`config.mk`:
```
export PLATFORM = ihp-sg13g2
export DESIGN_NAME = jump_physics
export DESIGN_NICKNAME = d
export VERILOG_FILES = /design/src/rtl/dino_pkg.sv /design/src/rtl/jump_tick_gen.sv /design/src/rtl/jump_physics.sv
export SDC_FILE = /design/constraint.sdc
export NUM_CORES = 1
export LEC_CHECK = 0
export ABC_AREA = 1
export BUFFER_PORTS_ARGS = -buffer_cell sg13g2_buf_4
export CORE_ASPECT_RATIO = 1.5
export CORE_MARGIN = 20
export CORE_UTILIZATION = 30
export DETAILED_ROUTE_END_ITERATION = 7
export PLACE_DENSITY_LB_ADDON = 0.15
export SLEW_MARGIN = 5
export SYNTH_ARGS = -nofsm -noshare
export SYNTH_HDL_FRONTEND = slang
export SYNTH_SLANG_ARGS = --single-unit
```
`constraint.sdc`:
```
create_clock -name clk -period 3.3 [get_ports clk]
set_input_delay 0.495 -clock clk [delete_from_list [all_inputs] [get_ports clk]]
set_output_delay 0.495 -clock clk [all_outputs]
set_load 0.05 [all_outputs]
```
`src/rtl/dino_pkg.sv`:
```
// Shared definitions for the dino jump path: FSM states, default Q-format
// physics constants and the sprite height type used by the renderer.
package dino_pkg;

    typedef enum logic [1:0] {
        GROUND = 2'd0,
        RISE   = 2'd1,
        FALL   = 2'd2
    } jump_state_t;

    // Q(POS_W).(FRAC_W) fixed point; velocities and gravity in the same units
    localparam int DEF_POS_W    = 7;
    localparam int DEF_FRAC_W   = 4;
    localparam int DEF_INIT_VEL = 96;   // 6.0 px/tick
    localparam int DEF_GRAVITY  = 4;    // 0.25 px/tick^2
    localparam int DEF_CUT_VEL  = 32;   // 2.0 px/tick after early release
    localparam int DEF_FF_SHIFT = 2;    // x4 gravity while ducking in air

    typedef logic [DEF_POS_W-1:0] jump_pos_t;

endpackage

```
`src/rtl/jump_tick_gen.sv`:
```
// Physics tick divider: one tick every speed+1 enabled cycles.
module jump_tick_gen #(
    parameter int SPEED_W = 24
) (
    input  logic               clk,
    input  logic               sys_rst_n,
    input  logic               clr,
    input  logic               en,
    input  logic [SPEED_W-1:0] speed,
    output logic               tick
);

    logic [SPEED_W-1:0] ctr;

    assign tick = en && (ctr == speed);

    // Count enabled cycles, wrapping to zero on each tick; held while disabled
    always_ff @(posedge clk) begin
        if (!sys_rst_n || clr) begin
            ctr <= '0;
        end else if (en) begin
            ctr <= tick ? '0 : ctr + SPEED_W'(1);
        end
    end

endmodule

```
`src/rtl/jump_physics.sv`:
```
// Fixed-point jump integrator: position/velocity with early-release cut,
// fast-fall on duck, one-deep re-jump buffer and apex/land status pulses.
module jump_physics
    import dino_pkg::*;
#(
    parameter int POS_W     = DEF_POS_W,
    parameter int FRAC_W    = DEF_FRAC_W,
    parameter int SPEED_W   = 24,
    parameter int INIT_VEL  = DEF_INIT_VEL,
    parameter int GRAVITY   = DEF_GRAVITY,
    parameter int CUT_VEL   = DEF_CUT_VEL,
    parameter int FF_SHIFT  = DEF_FF_SHIFT,
    parameter int BUFFER_EN = 1
) (
    input  logic               clk,
    input  logic               sys_rst_n,
    input  logic               game_rst,
    input  logic               jump,
    input  logic               duck,
    input  logic               halt,
    input  logic [SPEED_W-1:0] speed,
    output logic [POS_W-1:0]   jump_pos,
    output logic               in_air,
    output logic               falling,
    output logic               apex_pulse,
    output logic               land_pulse
);

    localparam int PW = POS_W + FRAC_W;   // position width
    localparam int VW = PW + 1;           // signed velocity width
    localparam int SW = PW + 2;           // signed sum width, cannot wrap

    localparam logic signed [VW-1:0] INIT_V = VW'(INIT_VEL);
    localparam logic signed [VW-1:0] CUT_V  = VW'(CUT_VEL);
    localparam logic signed [VW-1:0] G_NORM = VW'(GRAVITY);
    localparam logic signed [VW-1:0] G_FAST = VW'(GRAVITY << FF_SHIFT);

    jump_state_t            state, state_n;
    logic [PW-1:0]          pos, pos_n, pos_next;
    logic signed [VW-1:0]   vel, vel_n, v_eff, g_eff, vel_next;
    logic signed [SW-1:0]   pos_ext, v_ext, sum;
    logic                   pending, pending_n, jump_q;
    logic                   apex_n, land_n;
    logic                   launch, tick, land, ceil, vel_le0;

    jump_tick_gen #(
        .SPEED_W (SPEED_W)
    ) u_tick_gen (
        .clk       (clk),
        .sys_rst_n (sys_rst_n),
        .clr       (game_rst || launch),
        .en        ((state != GROUND) && !halt),
        .speed     (speed),
        .tick      (tick)
    );

    // One integration step: capped/normal velocity, gravity and candidate position
    always_comb begin
        v_eff = vel;
        if (state == RISE && !jump && vel > CUT_V) begin
            v_eff = CUT_V;
        end
        g_eff    = duck ? G_FAST : G_NORM;
        vel_next = v_eff - g_eff;
        pos_ext  = {2'b00, pos};
        v_ext    = {v_eff[VW-1], v_eff};
        sum      = pos_ext + v_ext;
        land     = sum[SW-1] || (sum == '0);
        ceil     = !sum[SW-1] && sum[SW-2];
        pos_next = ceil ? '1 : sum[PW-1:0];
        vel_le0  = vel_next[VW-1] || (vel_next == '0);
    end

    // Next-state: launch from ground, integrate on ticks, landing before apex
    always_comb begin
        state_n   = state;
        pos_n     = pos;
        vel_n     = vel;
        pending_n = pending;
        apex_n    = 1'b0;
        land_n    = 1'b0;
        launch    = 1'b0;
        if (!halt) begin
            if (BUFFER_EN != 0 && state != GROUND && jump && !jump_q) begin
                pending_n = 1'b1;
            end
            case (state)
                GROUND: begin
                    if (jump) begin
                        launch  = 1'b1;
                        state_n = RISE;
                        vel_n   = INIT_V;
                        pos_n   = '0;
                    end
                end
                RISE, FALL: begin
                    if (tick) begin
                        if (land) begin
                            pos_n     = '0;
                            land_n    = 1'b1;
                            pending_n = 1'b0;
                            if (pending || jump) begin
                                state_n = RISE;
                                vel_n   = INIT_V;
                            end else begin
                                state_n = GROUND;
                                vel_n   = '0;
                            end
                        end else begin
                            pos_n = pos_next;
                            vel_n = vel_next;
                            if (state == RISE && vel_le0) begin
                                state_n = FALL;
                                apex_n  = 1'b1;
                            end
                        end
                    end
                end
                default: state_n = GROUND;
            endcase
        end
    end

    // State and status registers; jump_q tracks the button even while halted
    always_ff @(posedge clk) begin
        if (!sys_rst_n || game_rst) begin
            state      <= GROUND;
            pos        <= '0;
            vel        <= '0;
            pending    <= 1'b0;
            jump_q     <= 1'b0;
            apex_pulse <= 1'b0;
            land_pulse <= 1'b0;
        end else begin
            state      <= state_n;
            pos        <= pos_n;
            vel        <= vel_n;
            pending    <= pending_n;
            jump_q     <= jump;
            apex_pulse <= apex_n;
            land_pulse <= land_n;
        end
    end

    assign jump_pos = pos[PW-1:FRAC_W];
    assign in_air   = (state != GROUND);
    assign falling  = (state == FALL);

endmodule

```
# == After elaboration in Yosys (flattened, before gate mapping) ==
# Index checks and enable logic that the tools add are counted.
# word_totals
output_inout_bits,11
reg_bits,53
# op_classes
bitwise_logic,3
reduce_logical,29
n_eq_ne,6
muxes,28
add_sub_neg,3
order_cmp,1
# ops
op,count
$mux W12,4
$mux W11,4
$add A24 B1 Y24 const B,1
$eq A24 B24 Y1,1
$mux W24,1
$pmux W12 S2,1
$pmux W11 S2,1
$add A12 B12 Y13,1
$logic_not A13 Y1,1
$gt A12 B7 Y1 const B,1
$logic_not A12 Y1,1
$sub A12 B6 Y12,1
$mux W1,10
$logic_and A1 B1 Y1,8
$mux W2,4
$reduce_and A4 Y1,2
$mux W7,1
$logic_or A1 B1 Y1,6
$logic_not A1 Y1,5
$mux W5,1
$reduce_or A5 Y1,1
$pmux W2 S2,1
$reduce_bool A2 Y1,2
$reduce_or A4 Y1,1
8 further kinds,10

# == Longest topological paths before layout ==
# Gate-level depths: netlist (run 1).
# depth
depth_word,12
depth_mapped,32
ltp_nobuf,32

# == Hierarchy ==
# A second synthesis (run 1) with hierarchy kept.
# unflattened
cells_unflattened,604
hier_area_um2,7261.1
# modules_own_cells
mod,cells_per_inst,instances,area_each_um2
jump_physics,328,1,3982.6
jump_tick_gen,276,1,3278.5

# == Worst setup path after synthesis (run 1) ==
# No wires, ideal clock.
# synth_timing
path_kind,input port to flip-flop
start,input halt
end,register u_tick_gen.ctr[23]
cell_stages,31
required_ps,3175
setup_slack_ps,878
n_path_buf,0
t_arrival_ps,2297
cell_sequence,nor2_2 -> inv_2 -> nor2b_2 -> nand2_2 -> nor2_2 -> nand2_2 -> inv_4 -> nand2_2 -> inv_4 -> nand2_2 -> inv_4 -> nand2_2 -> nor2b_2 -> nand2_2 -> inv_4 -> nand2_2 -> nor2b_2 -> nand2_2 -> nor2_2 -> nand2_2 -> nor2_2 -> nand2_2 -> nor2b_2 -> nand2_2 -> nor2_2 -> nand2_2 -> nor2b_2 -> nand2_2 -> nor2b_2 -> and2_1 -> nor3_2
# synth_rtl
element,line,rtl
start: declaration,jump_physics.sv:20,"input logic halt,"
end signal: assignment,jump_tick_gen.sv:22,ctr <= tick ? '0 : ctr + SPEED_W'(1);
end: declaration,jump_tick_gen.sv:13,logic [SPEED_W-1:0] ctr;

# == Worst setup path in the final report (run 1) ==
# layout_timing
start,input jump
end,register vel[0]
# layout_via
elab_chain_cells,10
# layout_lines
element,line,rtl
start: declaration,jump_physics.sv:18,"input logic jump,"
$logic_not A1 Y1,jump_physics.sv:60,if (state == RISE && !jump && vel > CUT_V) begin
$logic_and A1 B1 Y1 (2 in a row),jump_physics.sv:60,
$mux W12,jump_physics.sv:60,
$add A12 B12 Y13,jump_physics.sv:67,sum = pos_ext + v_ext;
$logic_not A13 Y1,jump_physics.sv:68,land = sum[SW-1] || (sum == '0);
$logic_or A1 B1 Y1,jump_physics.sv:68,
$mux W12,jump_physics.sv:98,if (land) begin
$mux W12,jump_physics.sv:97,if (tick) begin
$pmux W12 S2,jump_physics.sv:87,case (state)
end signal: assignment,jump_physics.sv:137,vel <= vel_n;
end: declaration,jump_physics.sv:40,"logic signed [VW-1:0] vel, vel_n, v_eff, g_eff, vel_next;"
# Parallel ways exist; a longest one is shown, timed or not. The select of a mux whose other input is x is not followed.
# A chain may end at the register's enable or synchronous reset.

==> results of run 1 <==
-- through the flow --
step | instances | util (%) | hold slack, ps | power [W]
after global routing | 632 | 36.2 | 335 | 0.00138
after CTS | 632 | 36.2 | 312 | 0.00135
after detailed placement | 620 | 35.1 | 302 | 0.000976
after global placement | 620 | 35.1 | 296 | 0.000977
after floorplan | 583 | - | 282 | 0.000940
final | 632 | 36.2 | 312 | 0.00133
-- layout make-up --
type	count	area (µm²)	share of cell area, %
inverter	75	445	5.65
multi-input combinational	382	3510	44.6
clock buffer	9	212	2.70
sequential	53	2600	33.0
clock inverter	3	16.3	0.208
timing repair buffer	57	704	8.95
tie	53	385	4.89
-- cell usage in the layout (no fill, tap or decap) --
cell | Yosys | routed
buf_4 | 3 | 40
nand3_1 | 28 | 28
nand2b_1 | 8 | 8
xnor2_1 | 19 | 19
a22oi_1 | 3 | 3
nor2b_1 | 10 | 10
nor2_2 | 10 | 10
nor2_1 | 63 | 63
o21ai_1 | 10 | 10
xor2_1 | 13 | 13
inv_4 | 5 | 5
nand2_2 | 17 | 17
nor3_2 | 1 | 1
and2_1 | 2 | 2
inv_2 | 5 | 5
nand3b_1 | 3 | 3
a21oi_1 | 44 | 44
buf_8 | 3 | 9
nand2_1 | 92 | 92
a21o_1 | 2 | 2
and3_1 | 1 | 1
nand4_1 | 5 | 5
nor2b_2 | 6 | 6
nor4_1 | 6 | 6
dfrbpq_1 | 53 | 53
buf_1 | 13 | 17
nor3_1 | 35 | 35
a221oi_1 | 4 | 4
tiehi | 1 | 53
inv_1 | 65 | 68
-- worst max path at each step --
stage / to / depth (start not counted) / from
after floorplan: u_tick_gen.ctr[23]$_SDFFE_PP0P_ / 31 / halt
after global placement: pos[8]$_SDFFE_PP0P_ / 26 / jump
after detailed placement: vel[1]$_SDFFE_PP0P_ / 26 / jump
after CTS: vel[1]$_SDFFE_PP0P_ / 26 / jump
after global routing: vel[1]$_SDFFE_PP0P_ / 26 / jump
final: vel[0]$_SDFFE_PP0P_ / 26 / jump
-- flip-flops by register name, summed over array words and instances (netlist names) --
| register | flops |
|---|---|
| apex_pulse | 1 |
| jump_q | 1 |
| u_tick_gen.ctr | 24 |
| state | 2 |
| pending | 1 |
| land_pulse | 1 |
| vel | 12 |
| pos | 11 |
-- cells by family (layout without fill, tap and decap cells) --
| family | Yosys count | in the layout | share of synthesized area, % |
|---|---|---|---|
| XOR/XNOR | 32 | 32 | 6.85 |
| other | 1 | 53 | 0.107 |
| flip-flops | 53 | 53 | 38.3 |
| buffers and inverters | 95 | 144 | 9.85 |
| AO/OA/AOI/OAI | 63 | 63 | 8.94 |
| AND/OR/NAND/NOR | 287 | 287 | 35.9 |
-- power by group through the flow --
stage                     Clock [W]  Combinational (W)  Sequential, W
after global routing       0.000405           0.000107       0.000872
after CTS                  0.000382          0.0000953       0.000872
after detailed placement          0          0.0000949       0.000882
after global placement            0          0.0000952       0.000882
after floorplan                   0          0.0000592       0.000881
final                      0.000362          0.0000949       0.000873
-- worst min-delay path, stage by stage, from the launching register on --
cell      delay [ps]
dfrbpq_1         200
inv_1             40
nor3_1            40
-- layer usage --
layer | GRT usage [%] | vias to the layer above
Metal5 | 0 | -
Metal4 | 0 | 0
Metal3 | 7.23 | 56
Metal2 | 14.8 | 1484
Metal1 | - | 1873
==> impl_summary.txt, run 1 <==
----------------------------------------------------
[Power]
  Internal power contribution ... between 0.001 and 0.0015 W
  Clk pwr share ... between 20% and 30%
  Maximum resistive drop on vdd ... 3.08 mV
  Net switching power figure ... 0.000216 W
  Power density over the cells ... around 170 nW/µm²
  Share of power burned in registers ... approximately two thirds
  P_leak ... between 800 and 900 nW
  Share of total power consumed by net switching ... approximately 16%
  Combinational share of power ... under 10%

[Routing]
  Average wire length per cell after detail routing ... 21.5 µm
  Sum of routed wire segments on Metal2 ... around 8000 µm
  DR WL Metal4 ... 330 µm
  Vias per Instance ... around 5.4
  Uppermost metal layer occupied by signal nets ... Metal4
  Count of unresolved DRC violations after routing ... 0
  Overall via count from detail_route ... 3413
  Number of DRC markers in iteration 0 ... ~180
  Total detailed-routing wirelength ... approximately 14000 µm
  Antenna-violating nets left ... 0
  Amount of wire on Metal3 after detailed routing ... 5240 µm
  Detailed-router iteration count before antenna repair ... 4

[Synth]
  Synthesized netlist cell count ... 531
  Portion of the post-synthesis area used by sequential elements ... 38.3%
  Leading register cell type out of synthesis ... dfrbpq_1
  Commonest cells in the netlist ... nand2_1 (92), inv_1 (65), nor2_1 (63), dfrbpq_1 (53), a21oi_1 (44)
  Synthesized area per cell ... 12.8 µm²
  Most frequent cell after synthesis ... nand2_1
  Distinct cell type count of the synthesized netlist ... 31
  Post-synth top area share ... about two fifths
  Largest cells by area after synthesis ... dfrbpq_1 (38%), nand2_1 (9.9%), nor2_1 (6.7%)
  Cell type contributing the most total cell area after synthesis ... dfrbpq_1
  Number of warnings printed during yosys synthesis ... 1
  Cell Area, Synth ... 6780 µm²
  Register bit total from synthesis ... 53

[Run]
  Number of maximum-capacitance violations ... 0

[Clock tree]
  Total number of clock tree sinks ... 53
  Clk Tree Root Cell ... buf_8
  Clock latency at the later pin of the worst-skew pair ... 180 ps
  Post-CTS setup repair buffer count ... 0
  Hold-fix buffers at CTS ... 0
  H-Tree Depth ... 3
  Number of buffers between clock root and the deepest sink ... 2
  Number of buffers added by the clock tree synthesis step ... 9
  CTS tree ... done
  Total of cells resized after clock tree synthesis ... 0
  Clock transition time at the flip-flop clock pins of the worst setup and hold paths ... about 30 ps

[Global route]
  Number of global-route vias before repair ... 3434
  First-pass GRT wire length ... 21800 µm
  Residual overflow from global routing ... 0
  Overall routing resource usage ... under 10%
  Number of antenna violations at the first check in global routing ... 0
  Largest net degree at the start of global routing ... 9

[STA]
  Final cycle utilization of the critical path ... between 80 and 90%
  Setup Skew ... 3.56 ps
  Pins over their fanout limit ... 0
  Setup repair after global routing missed its margin ... false
  Hold Violations, Final ... 0
  Setup TNS ... 0 ps
  Fin crit period ... 2740 ps
  Max Clock Freq ... 365 MHz
  Final-report setup violation count ... 0
  Transition at the pin with the smallest max-transition slack ... 348 ps
  Setup WS post-layout ... 563 ps
  Final Max Tran Viols ... 0
  Worst max-slew margin expressed relative to the limit ... 86.1%

[Setup path]
  Reg-to-reg slack, setup ... 630 ps
  Startpoint kind of the worst setup timing path ... input port
  Cells on worst reg2reg path ... 26
  Start-to-end type of the worst setup path ... input port to register
  Cell occurring most often along the worst timing path ... nand2_1
  Source of the worst register-to-register timing path ... state[0]$_SDFFE_PP0P_
  Endpoint of the worst register-to-register path ... vel[0]$_SDFFE_PP0P_
  Endpoint class of the critical path ... register
  Req. time, crit path ... around 3300 ps
  Data arrival time of the critical path ... about 2800 ps
  Crit-path max cell delay ... 180 ps
  Slowest cell on the critical path ... buf_1
  Crit-path leading delay family ... simple AND/OR/NAND/NOR gates
  Buf/Inv on CP ... 5
  Worst Path Max Fanout ... 8

[Layout]
  Diode insertion count for antenna repair ... 0
  Design Area, Final ... just under 8000 µm²
  Count of nets after finishing ... 661
  Share of cells above drive strength 1 ... 14.7%
  Growth of design area from synthesis to finish ... 16.0%
  Total of fill cells in the finished design ... 1484

[Min path]
  Worst Hold Endpoint ... vel[0]$_SDFFE_PP0P_
  Min-Delay Startpoint ... vel[0]$_SDFFE_PP0P_
  Worst Hold Class ... register to register
  Hold path cells ... 2

[Place]
  Detailed placer's ending HPWL ... 11500 µm
  Post-detailed-placement cell area ... between 7000 and 8000 µm²
  Count of input and output buffers ... 40
  Post-place setup slack ... around 380 ps
  Routability cong. ... ~0.5

[Floorplan]
  Well-tap cell count ... 0
  Row count ... 47
  DIE AREA ... 36500 µm²
  IO Pins ... 41
  Die outline height ... 224 µm
  Die width ... 163 µm
  Initial Util ... a little under a third
  Area of the placeable core ... approximately 22000 µm²

[Outcome]
  Outcome ... completed

----------------------------------------------------
Note: power is estimated with default switching activity, not from simulation.
==> run 2: changes to the inputs <==
--- a/config.mk
+++ b/config.mk
@@ -5,7 +5,7 @@
 export SDC_FILE = /design/constraint.sdc
 export NUM_CORES = 1
 export LEC_CHECK = 0
-export ABC_AREA = 1
+export ABC_AREA = 0
 export BUFFER_PORTS_ARGS = -buffer_cell sg13g2_buf_4
 export CORE_ASPECT_RATIO = 1.5
 export CORE_MARGIN = 20
==> constraint.sdc (replaced) <==
create_clock -name clk -period 2.6 [get_ports clk]
set_input_delay 0.39 -clock clk [delete_from_list [all_inputs] [get_ports clk]]
set_output_delay 0.39 -clock clk [all_outputs]
set_load 0.05 [all_outputs]
==> run 2 against run 1 <==
  * First-iteration DRC count rose by 80%
  * Wire length rose by 52%
  * Power rose by 30%
==> impl_summary.txt, run 2 <==
----------------------------------------------------
[Outcome]
  Outcome ... completed (unchanged)

[Power]
  Combinational share of power ... 8.2% (was 7.1%)
  Internal power contribution ... 0.00142 W (was 0.00111 W)
  P_leak ... 1130 nW (was 882 nW)
  Power density over the cells ... 179 nW/µm² (was 169 nW/µm²)
  Total power consumption of the routed design ... 0.00172 W (was 0.00133 W)
  Net switching power figure ... 0.000299 W (was 0.000216 W)
  Share of power burned in registers ... 64.4% (was 65.6%)
  Maximum resistive drop on vdd ... 5.67 mV (was 3.08 mV)
  Share of total power consumed by net switching ... 17.3% (was 16.2%)
  Clk pwr share ... 27.5% (was 27.2%)

[Setup path]
  Critical path destination ... vel[4]$_SDFFE_PP0P_ (was vel[0]$_SDFFE_PP0P_)
  Endpoint class of the critical path ... register (unchanged)
  Cell breakdown of the critical path ... nor4_2, nand3_1, a21o_1, o21ai_1, buf_2, a221oi_1, nor4_2, nand4_1, buf_2, o21ai_1, buf_8, buf_1, or2_1, a221oi_1
  Critical path startpoint ... vel[5]$_SDFFE_PP0P_ (was jump)
  Start-to-end type of the worst setup path ... register to register (was input port to register)
  Req. time, crit path ... 2640 ps (was 3340 ps)
  Crit-path max cell delay ... 240 ps (was 180 ps)
  Data arrival time of the critical path ... 2460 ps (was 2780 ps)
  Endpoint of the worst register-to-register path ... vel[4]$_SDFFE_PP0P_ (was vel[0]$_SDFFE_PP0P_)
  Cells on worst reg2reg path ... 14 (was 26)
  Source of the worst register-to-register timing path ... vel[5]$_SDFFE_PP0P_ (was state[0]$_SDFFE_PP0P_)
  Crit-path leading delay family ... simple AND/OR/NAND/NOR gates (unchanged)
  Worst Path Max Fanout ... 8 (unchanged)
  Reg-to-reg slack, setup ... 180 ps (was 630 ps)
  Buf/Inv on CP ... 4 (was 5)
  CP Depth ... 14 (was 26)
  Slowest cell on the critical path ... dfrbpq_1 (was buf_1)
  Startpoint kind of the worst setup timing path ... register (was input port)

[Routing]
  Detailed-router iteration count before antenna repair ... 5 (was 4)
  Total detailed-routing wirelength ... 20700 µm (was 13600 µm)
  Overall via count from detail_route ... 4744 (was 3413)
  Average wire length per cell after detail routing ... 27.7 µm (was 21.5 µm)
  Vias per Instance ... 6.35 (was 5.40)
  Antenna-violating nets left ... 0 (unchanged)
  Number of DRC markers in iteration 0 ... 316 (was 176)
  Count of unresolved DRC violations after routing ... 0 (unchanged)

[Layout]
  Number of flip-flops under the largest register name ... 24 (unchanged)
  Most used cells in the layout excluding fill and tap cells ... nor2_1 (68), nand2_1 (62), buf_1 (59) (was nand2_1 (92), inv_1 (68), nor2_1 (63))
  Seq. cell area ... 2600 µm² (about the same)
  Final core utilization ... 35.3% (was 36.2%)
  Total of fill cells in the finished design ... 1856 (was 1484)
  Leading cell type in the layout, fill and taps excluded ... nor2_1 (was nand2_1)
  Growth of design area from synthesis to finish ... 14.2% (was 16.0%)
  Largest registers ranked by flip-flop count ... u_tick_gen.ctr: 24 flops, vel: 12 flops, pos: 11 flops (unchanged)
  Multi-input gate area in the final layout ... 5210 µm² (was 3510 µm²)
  Count of nets after finishing ... 776 (was 661)
  Register with the most flip-flops ... u_tick_gen.ctr (unchanged)
  Diode insertion count for antenna repair ... 0 (unchanged)
  Share of cells above drive strength 1 ... 10.3% (was 14.7%)

[Floorplan]
  Initial Util ... 30.9% (was 31.2%)
  Die outline height ... 245 µm (was 224 µm)
  DIE AREA ... 43400 µm² (was 36500 µm²)
  Well-tap cell count ... 0 (unchanged)
  Row count ... 53 (was 47)
  IO Pins ... 41 (unchanged)
  Area of the placeable core ... 27300 µm² (was 21700 µm²)
  Die width ... 177 µm (was 163 µm)

[Place]
  Routability cong. ... 0.513 (about the same)
  Count of input and output buffers ... 40 (unchanged)
  Post-place setup slack ... -3.41 ps (was 377 ps)
  Detailed placer's ending HPWL ... 16900 µm (was 11500 µm)

[Synth]
  Synthesized area per cell ... 13.3 µm² (was 12.8 µm²)
  Largest cells by area after synthesis ... dfrbpq_1 (31%), xnor2_1 (9.3%), nor2_1 (5.9%) (was dfrbpq_1 (38%), nand2_1 (9.9%), nor2_1 (6.7%))
  Register bit total from synthesis ... 53 (unchanged)
  Most frequent cell after synthesis ... nor2_1 (was nand2_1)
  Cell type contributing the most total cell area after synthesis ... dfrbpq_1 (unchanged)
  Leading register cell type out of synthesis ... dfrbpq_1 (unchanged)
  Number of warnings printed during yosys synthesis ... 1 (unchanged)
  Synthesized netlist cell count ... 635 (was 531)
  Cell Area, Synth ... 8440 µm² (was 6780 µm²)
  Commonest cells in the netlist ... nor2_1 (69), nand2_1 (62), xnor2_1 (54), dfrbpq_1 (53), o21ai_1 (47) (was nand2_1 (92), inv_1 (65), nor2_1 (63), dfrbpq_1 (53), a21oi_1 (44))
  Portion of the post-synthesis area used by sequential elements ... 30.8% (was 38.3%)
  Distinct cell type count of the synthesized netlist ... 38 (was 31)
  Post-synth top area share ... 30.8% (was 38.3%)

[STA]
  Setup Skew ... 5.78 ps (was 3.56 ps)
  Fin crit period ... 2420 ps
  Hold Violations, Final ... 0 (unchanged)
  Final-report setup violation count ... 0 (unchanged)
  Setup WS post-layout ... 184 ps (was 563 ps)
  Final Max Tran Viols ... 0 (unchanged)
  Final cycle utilization of the critical path ... 92.9%
  Pins over their fanout limit ... 0 (unchanged)
  Max Clock Freq ... 414 MHz
  Transition at the pin with the smallest max-transition slack ... 371 ps (was 348 ps)
  Worst max-slew margin expressed relative to the limit ... 85.2% (was 86.1%)

[Global route]
  First-pass GRT wire length ... 31100 µm (was 21800 µm)
  Number of antenna violations at the first check in global routing ... 0 (unchanged)
  Residual overflow from global routing ... 0 (unchanged)
  Largest net degree at the start of global routing ... 9 (unchanged)
  Number of global-route vias before repair ... 4625 (was 3434)
  Overall routing resource usage ... 6.41% (was 5.31%)

[Clock tree]
  Clock latency at the later pin of the worst-skew pair ... 180 ps (about the same)
  Clock transition time at the flip-flop clock pins of the worst setup and hold paths ... 30 ps (about the same)
  Clk Tree Root Cell ... buf_8 (unchanged)
  H-Tree Depth ... 3 (unchanged)
  CTS tree ... done (unchanged)
  Hold-fix buffers at CTS ... 0 (unchanged)
  Number of buffers added by the clock tree synthesis step ... 9 (unchanged)
  Number of buffers between clock root and the deepest sink ... 2 (unchanged)
  Total number of clock tree sinks ... 53 (unchanged)

[Min path]
  Worst Hold Class ... register to register (unchanged)
  Hold path cells ... 2 (unchanged)

[Run]
  Number of maximum-capacitance violations ... 0 (unchanged)

----------------------------------------------------
[run 2: changes by cell type in the layout (fill, tap and decap cells not counted), moves of 15 or more]
cell	change
nand2_1	-30
o21ai_1	+37
a21o_1	+20
inv_1	-45
xnor2_1	+35
buf_1	+42
nor3_1	-15
nand2_2	-16
[run 2: metal layers]
metal   wire length, µm  GRT usage, %  vias to the layer above
Metal5                0             0                        -
Metal4             1020         0.113                        0
Metal3             8060          8.84                      145
Metal2            11600          17.6                     2203
Metal1                -             -                     2396
[run 2: logic make-up (layout without fill, tap and decap cells)]
kind of cell	Yosys count	in the layout	share of synthesized area, %
AOI/OAI and AO/OA	133	133	16.7
buffers and inverters	79	139	7.70
DFF	53	53	30.8
other	1	53	0.0860
xor gates and xnor gates	71	71	12.2
muxes	2	2	0.430
and+or+nand+nor	296	296	32.1
[run 2: final cells by class]
class	instances	share of cell area, %
repair buffers	107	11.4
tie cells	53	3.99
flip-flops and latches	53	27.0
inverters	20	1.13
multi-input cells	502	54.1
clock buffers	9	2.20
clock inverters	3	0.170
[run 2: timing repair]
item / in CTS / in global routing
gates resized for setup: 0 / 10
setup buffers: 0 / 6
endpoints found under the setup margin: 0 / 23
[run 2: worst min path at each step]
stage,start,to,slack (ps)
6_report,pending$_SDFFE_PP0N_,pending$_SDFFE_PP0N_,330
5_1_grt,pending$_SDFFE_PP0N_,pending$_SDFFE_PP0N_,340
4_1_cts,pending$_SDFFE_PP0N_,pending$_SDFFE_PP0N_,330
3_5_place_dp,pending$_SDFFE_PP0N_,pending$_SDFFE_PP0N_,320
3_3_place_gp,pending$_SDFFE_PP0N_,pending$_SDFFE_PP0N_,310
2_1_floorplan,pending$_SDFFE_PP0N_,pending$_SDFFE_PP0N_,280
[run 2: stage by stage]
step	std cells	TNS [ps]	cell area, µm²	hold WS, ps
6_report	747	0	9630	327
5_1_grt	747	-21.7	9630	345
4_1_cts	741	0	9550	331
3_5_place_dp	729	-3.41	9320	321
3_3_place_gp	729	0	9320	308
2_1_floorplan	687	0	8810	279
[run 2: worst reg2reg max path: cells and delay by family (launching register included)]
family,cells,stage delay (ps)
buf+inv,4,540
flops,1,240
simple gates,5,830
compound gates,5,680
[run 2: power groups by stage]
stage                     sequential, W  combinational (W)  clock (W)
after floorplan                 0.00112          0.0000888          0
after global placement          0.00112           0.000139          0
after detailed placement        0.00112           0.000139          0
after CTS                       0.00111           0.000140   0.000493
after global routing            0.00111           0.000155   0.000521
final                           0.00111           0.000141   0.000473
==> run 3: changes to the inputs <==
--- a/config.mk
+++ b/config.mk
@@ -12,6 +12,7 @@
 export CORE_UTILIZATION = 30
 export DETAILED_ROUTE_END_ITERATION = 7
 export PLACE_DENSITY_LB_ADDON = 0.15
+export REMOVE_ABC_BUFFERS = 1
 export SLEW_MARGIN = 5
 export SYNTH_ARGS = -nofsm -noshare
 export SYNTH_HDL_FRONTEND = slang
==> run 3 against run 2 <==
  * Final cell count is 0.27% lower
  * First-iteration DRC count is 0.63% lower
  * Clock skew is 1.8 ps lower
  * Global-route usage is 0.16 points higher
  * Sequential share of layout area is 0.090 points higher
  * Sequential cell count stayed put
  * Non-clock buffer count is 2 lower
  * Wire length hardly changed
  * Die area stayed put
  * Critical path type unchanged
==> impl_summary.txt, run 3 (same netlist as run 2, synthesis figures left out) <==
----------------------------------------------------
[Outcome]
  Outcome ... completed (unchanged)

[Clock tree]
  CTS tree ... done (unchanged)
  Total of cells resized after clock tree synthesis ... 0 (unchanged)
  H-Tree Depth ... 3 (unchanged)
  Clock latency at the later pin of the worst-skew pair ... 180 ps (about the same)
  Post-CTS setup repair buffer count ... 0 (unchanged)
  Number of buffers added by the clock tree synthesis step ... 9 (unchanged)
  Number of buffers between clock root and the deepest sink ... 2 (unchanged)
  Hold-fix buffers at CTS ... 0 (unchanged)
  Clock transition time at the flip-flop clock pins of the worst setup and hold paths ... 40 ps (was 30 ps)
  Total number of clock tree sinks ... 53 (unchanged)
  Clk Tree Root Cell ... buf_8 (unchanged)

[Global route]
  Largest net degree at the start of global routing ... 9 (unchanged)
  First-pass GRT wire length ... 32300 µm (was 31100 µm)
  Number of antenna violations at the first check in global routing ... 0 (unchanged)
  Overall routing resource usage ... 6.57% (was 6.41%)
  Number of global-route vias before repair ... 4735 (was 4625)
  Residual overflow from global routing ... 0 (unchanged)

[Setup path]
  Start-to-end type of the worst setup path ... register to register (unchanged)
  Req. time, crit path ... 2650 ps (was 2640 ps)
  Buf/Inv on CP ... 4 (unchanged)
  Startpoint kind of the worst setup timing path ... register (unchanged)
  Worst Path Max Fanout ... 7 (was 8)
  Data arrival time of the critical path ... 2430 ps (was 2460 ps)
  Crit-path leading delay family ... simple AND/OR/NAND/NOR gates (unchanged)
  Cell breakdown of the critical path ... nand2b_1, buf_1, o21ai_1, xnor2_1, and2_1, a221oi_1, nor4_1, nand4_1, buf_4, o21ai_1, buf_2, buf_2, nand2b_1, a21oi_1 (was nor4_2, nand3_1, a21o_1, o21ai_1, buf_2, a221oi_1, nor4_2, nand4_1, buf_2, o21ai_1, buf_8, buf_1, or2_1, a221oi_1)
  Crit-path max cell delay ... 250 ps (was 240 ps)
  Slowest cell on the critical path ... dfrbpq_1 (unchanged)
  Endpoint class of the critical path ... register (unchanged)

[STA]
  Setup repair after global routing missed its margin ... false
  Hold Violations, Final ... 0 (unchanged)
  Final-report setup violation count ... 0 (unchanged)
  Worst max-slew margin expressed relative to the limit ... 85.5% (was 85.2%)
  Final Max Tran Viols ... 0 (unchanged)
  Pins over their fanout limit ... 0 (unchanged)
  Setup TNS ... 0 ps (unchanged)
  Transition at the pin with the smallest max-transition slack ... 363 ps (was 371 ps)
  Setup Skew ... 3.98 ps (was 5.78 ps)
  Fin crit period ... 2370 ps (was 2420 ps)
  Final cycle utilization of the critical path ... 91.3% (was 92.9%)
  Max Clock Freq ... 421 MHz (was 414 MHz)

[Layout]
  Count of nets after finishing ... 774 (was 776)
  Seq. cell area ... 2600 µm² (about the same)
  Register with the most flip-flops ... u_tick_gen.ctr (unchanged)
  Multi-input gate area in the final layout ... 5180 µm² (was 5210 µm²)
  Largest registers ranked by flip-flop count ... u_tick_gen.ctr: 24 flops, vel: 12 flops, pos: 11 flops (unchanged)
  Number of flip-flops under the largest register name ... 24 (unchanged)
  Most used cells in the layout excluding fill and tap cells ... nor2_1 (69), nand2_1 (62), buf_1 (59) (was nor2_1 (68), nand2_1 (62), buf_1 (59))
  Share of cells above drive strength 1 ... 9.13% (was 10.3%)
  Diode insertion count for antenna repair ... 0 (unchanged)
  Final core utilization ... 35.1% (was 35.3%)
  Leading cell type in the layout, fill and taps excluded ... nor2_1 (unchanged)
  Total of fill cells in the finished design ... 1871 (was 1856)
  Growth of design area from synthesis to finish ... 13.6% (was 14.2%)

[Routing]
  Antenna-violating nets left ... 0 (unchanged)
  Total detailed-routing wirelength ... 20700 µm (about the same)
  Number of DRC markers in iteration 0 ... 314 (was 316)
  DR WL Metal4 ... 1280 µm (was 1020 µm)
  Detailed-router iteration count before antenna repair ... 5 (unchanged)
  Count of unresolved DRC violations after routing ... 0 (unchanged)
  Sum of routed wire segments on Metal2 ... 11700 µm (was 11600 µm)
  Overall via count from detail_route ... 4768 (was 4744)
  Average wire length per cell after detail routing ... 27.7 µm (about the same)
  Amount of wire on Metal3 after detailed routing ... 7660 µm (was 8060 µm)
  Vias per Instance ... 6.40 (was 6.35)

[Floorplan]
  IO Pins ... 41 (unchanged)
  Well-tap cell count ... 0 (unchanged)
  Initial Util ... 30.9% (unchanged)
  DIE AREA ... 43400 µm² (unchanged)
  Area of the placeable core ... 27300 µm² (unchanged)
  Row count ... 53 (unchanged)
  Die outline height ... 245 µm (unchanged)
  Die width ... 177 µm (unchanged)

[Run]
  Number of maximum-capacitance violations ... 0 (unchanged)

[Place]
  Detailed placer's ending HPWL ... 17200 µm (was 16900 µm)
  Count of input and output buffers ... 40 (unchanged)
  Routability cong. ... 0.516 (was 0.513)

[Power]
  Maximum resistive drop on vdd ... 10.8 mV (was 5.67 mV)
  Power density over the cells ... 180 nW/µm² (was 179 nW/µm²)
  P_leak ... 1130 nW (about the same)

[Min path]
  Worst Hold Class ... register to register (unchanged)

----------------------------------------------------
run 3: changes by cell type in the layout (fill, tap and decap cells not counted), sizes merged:
cell / previous run / this run
buf: 116 / 114
run 3: path summary, 6_finish.rpt:
check	startpoint	cells after the start	endpoint	slack [ps]
worst max register to register	state[0]$_SDFFE_PP0P_	14	vel[0]$_SDFFE_PP0P_	230
worst min-delay path	pending$_SDFFE_PP0N_	2	pending$_SDFFE_PP0N_	310
worst max-delay path	state[0]$_SDFFE_PP0P_	14	vel[0]$_SDFFE_PP0P_	230
worst min register to register	pending$_SDFFE_PP0N_	2	pending$_SDFFE_PP0N_	310
run 3: per-stage QoR:
stage	total power, W	worst slack (ps)	hold slack, ps	cells	area (µm²)
6_report	0.00173	226	313	745	9580
5_1_grt	0.00179	15.3	352	745	9580
4_1_cts	0.00174	42.1	316	739	9530
3_5_place_dp	0.00126	-117	306	727	9300
3_3_place_gp	0.00126	-73.2	316	727	9300
2_1_floorplan	0.00120	196	279	628	8270
run 3: final cells by class:
cell class	instances	share of cell area (%)
Timing Repair Buffer	105	11.3
Clock buffer	9	2.22
Multi-Input combinational cell	502	54.1
Inverter	20	1.14
Sequential cell	53	27.1
Tie cell	53	4.01
Clock inverter	3	0.170
run 3: worst min-delay path: stages (launching register included):
cell	delay, ps
dfrbpq_1	190
a21oi_1	50
nor3_1	40
run 3: where the power goes:
| group | total (W) | internal (W) | switching [W] |
|---|---|---|---|
| logic | 0.000143 | 0.0000590 | 0.0000834 |
| registers | 0.00111 | 0.00111 | 0.00000322 |
| clock network | 0.000475 | 0.000259 | 0.000216 |
| total | 0.00173 | 0.00142 | 0.000302 |
run 3: routing by layer:
layer   up-vias  part of all wire [%]  GRT usage (%)
Metal1     2405                     -              -
Metal3      196                    37           8.46
Metal5        -                     0              0
Metal4        0                   6.2          0.154
Metal2     2167                    57           18.8
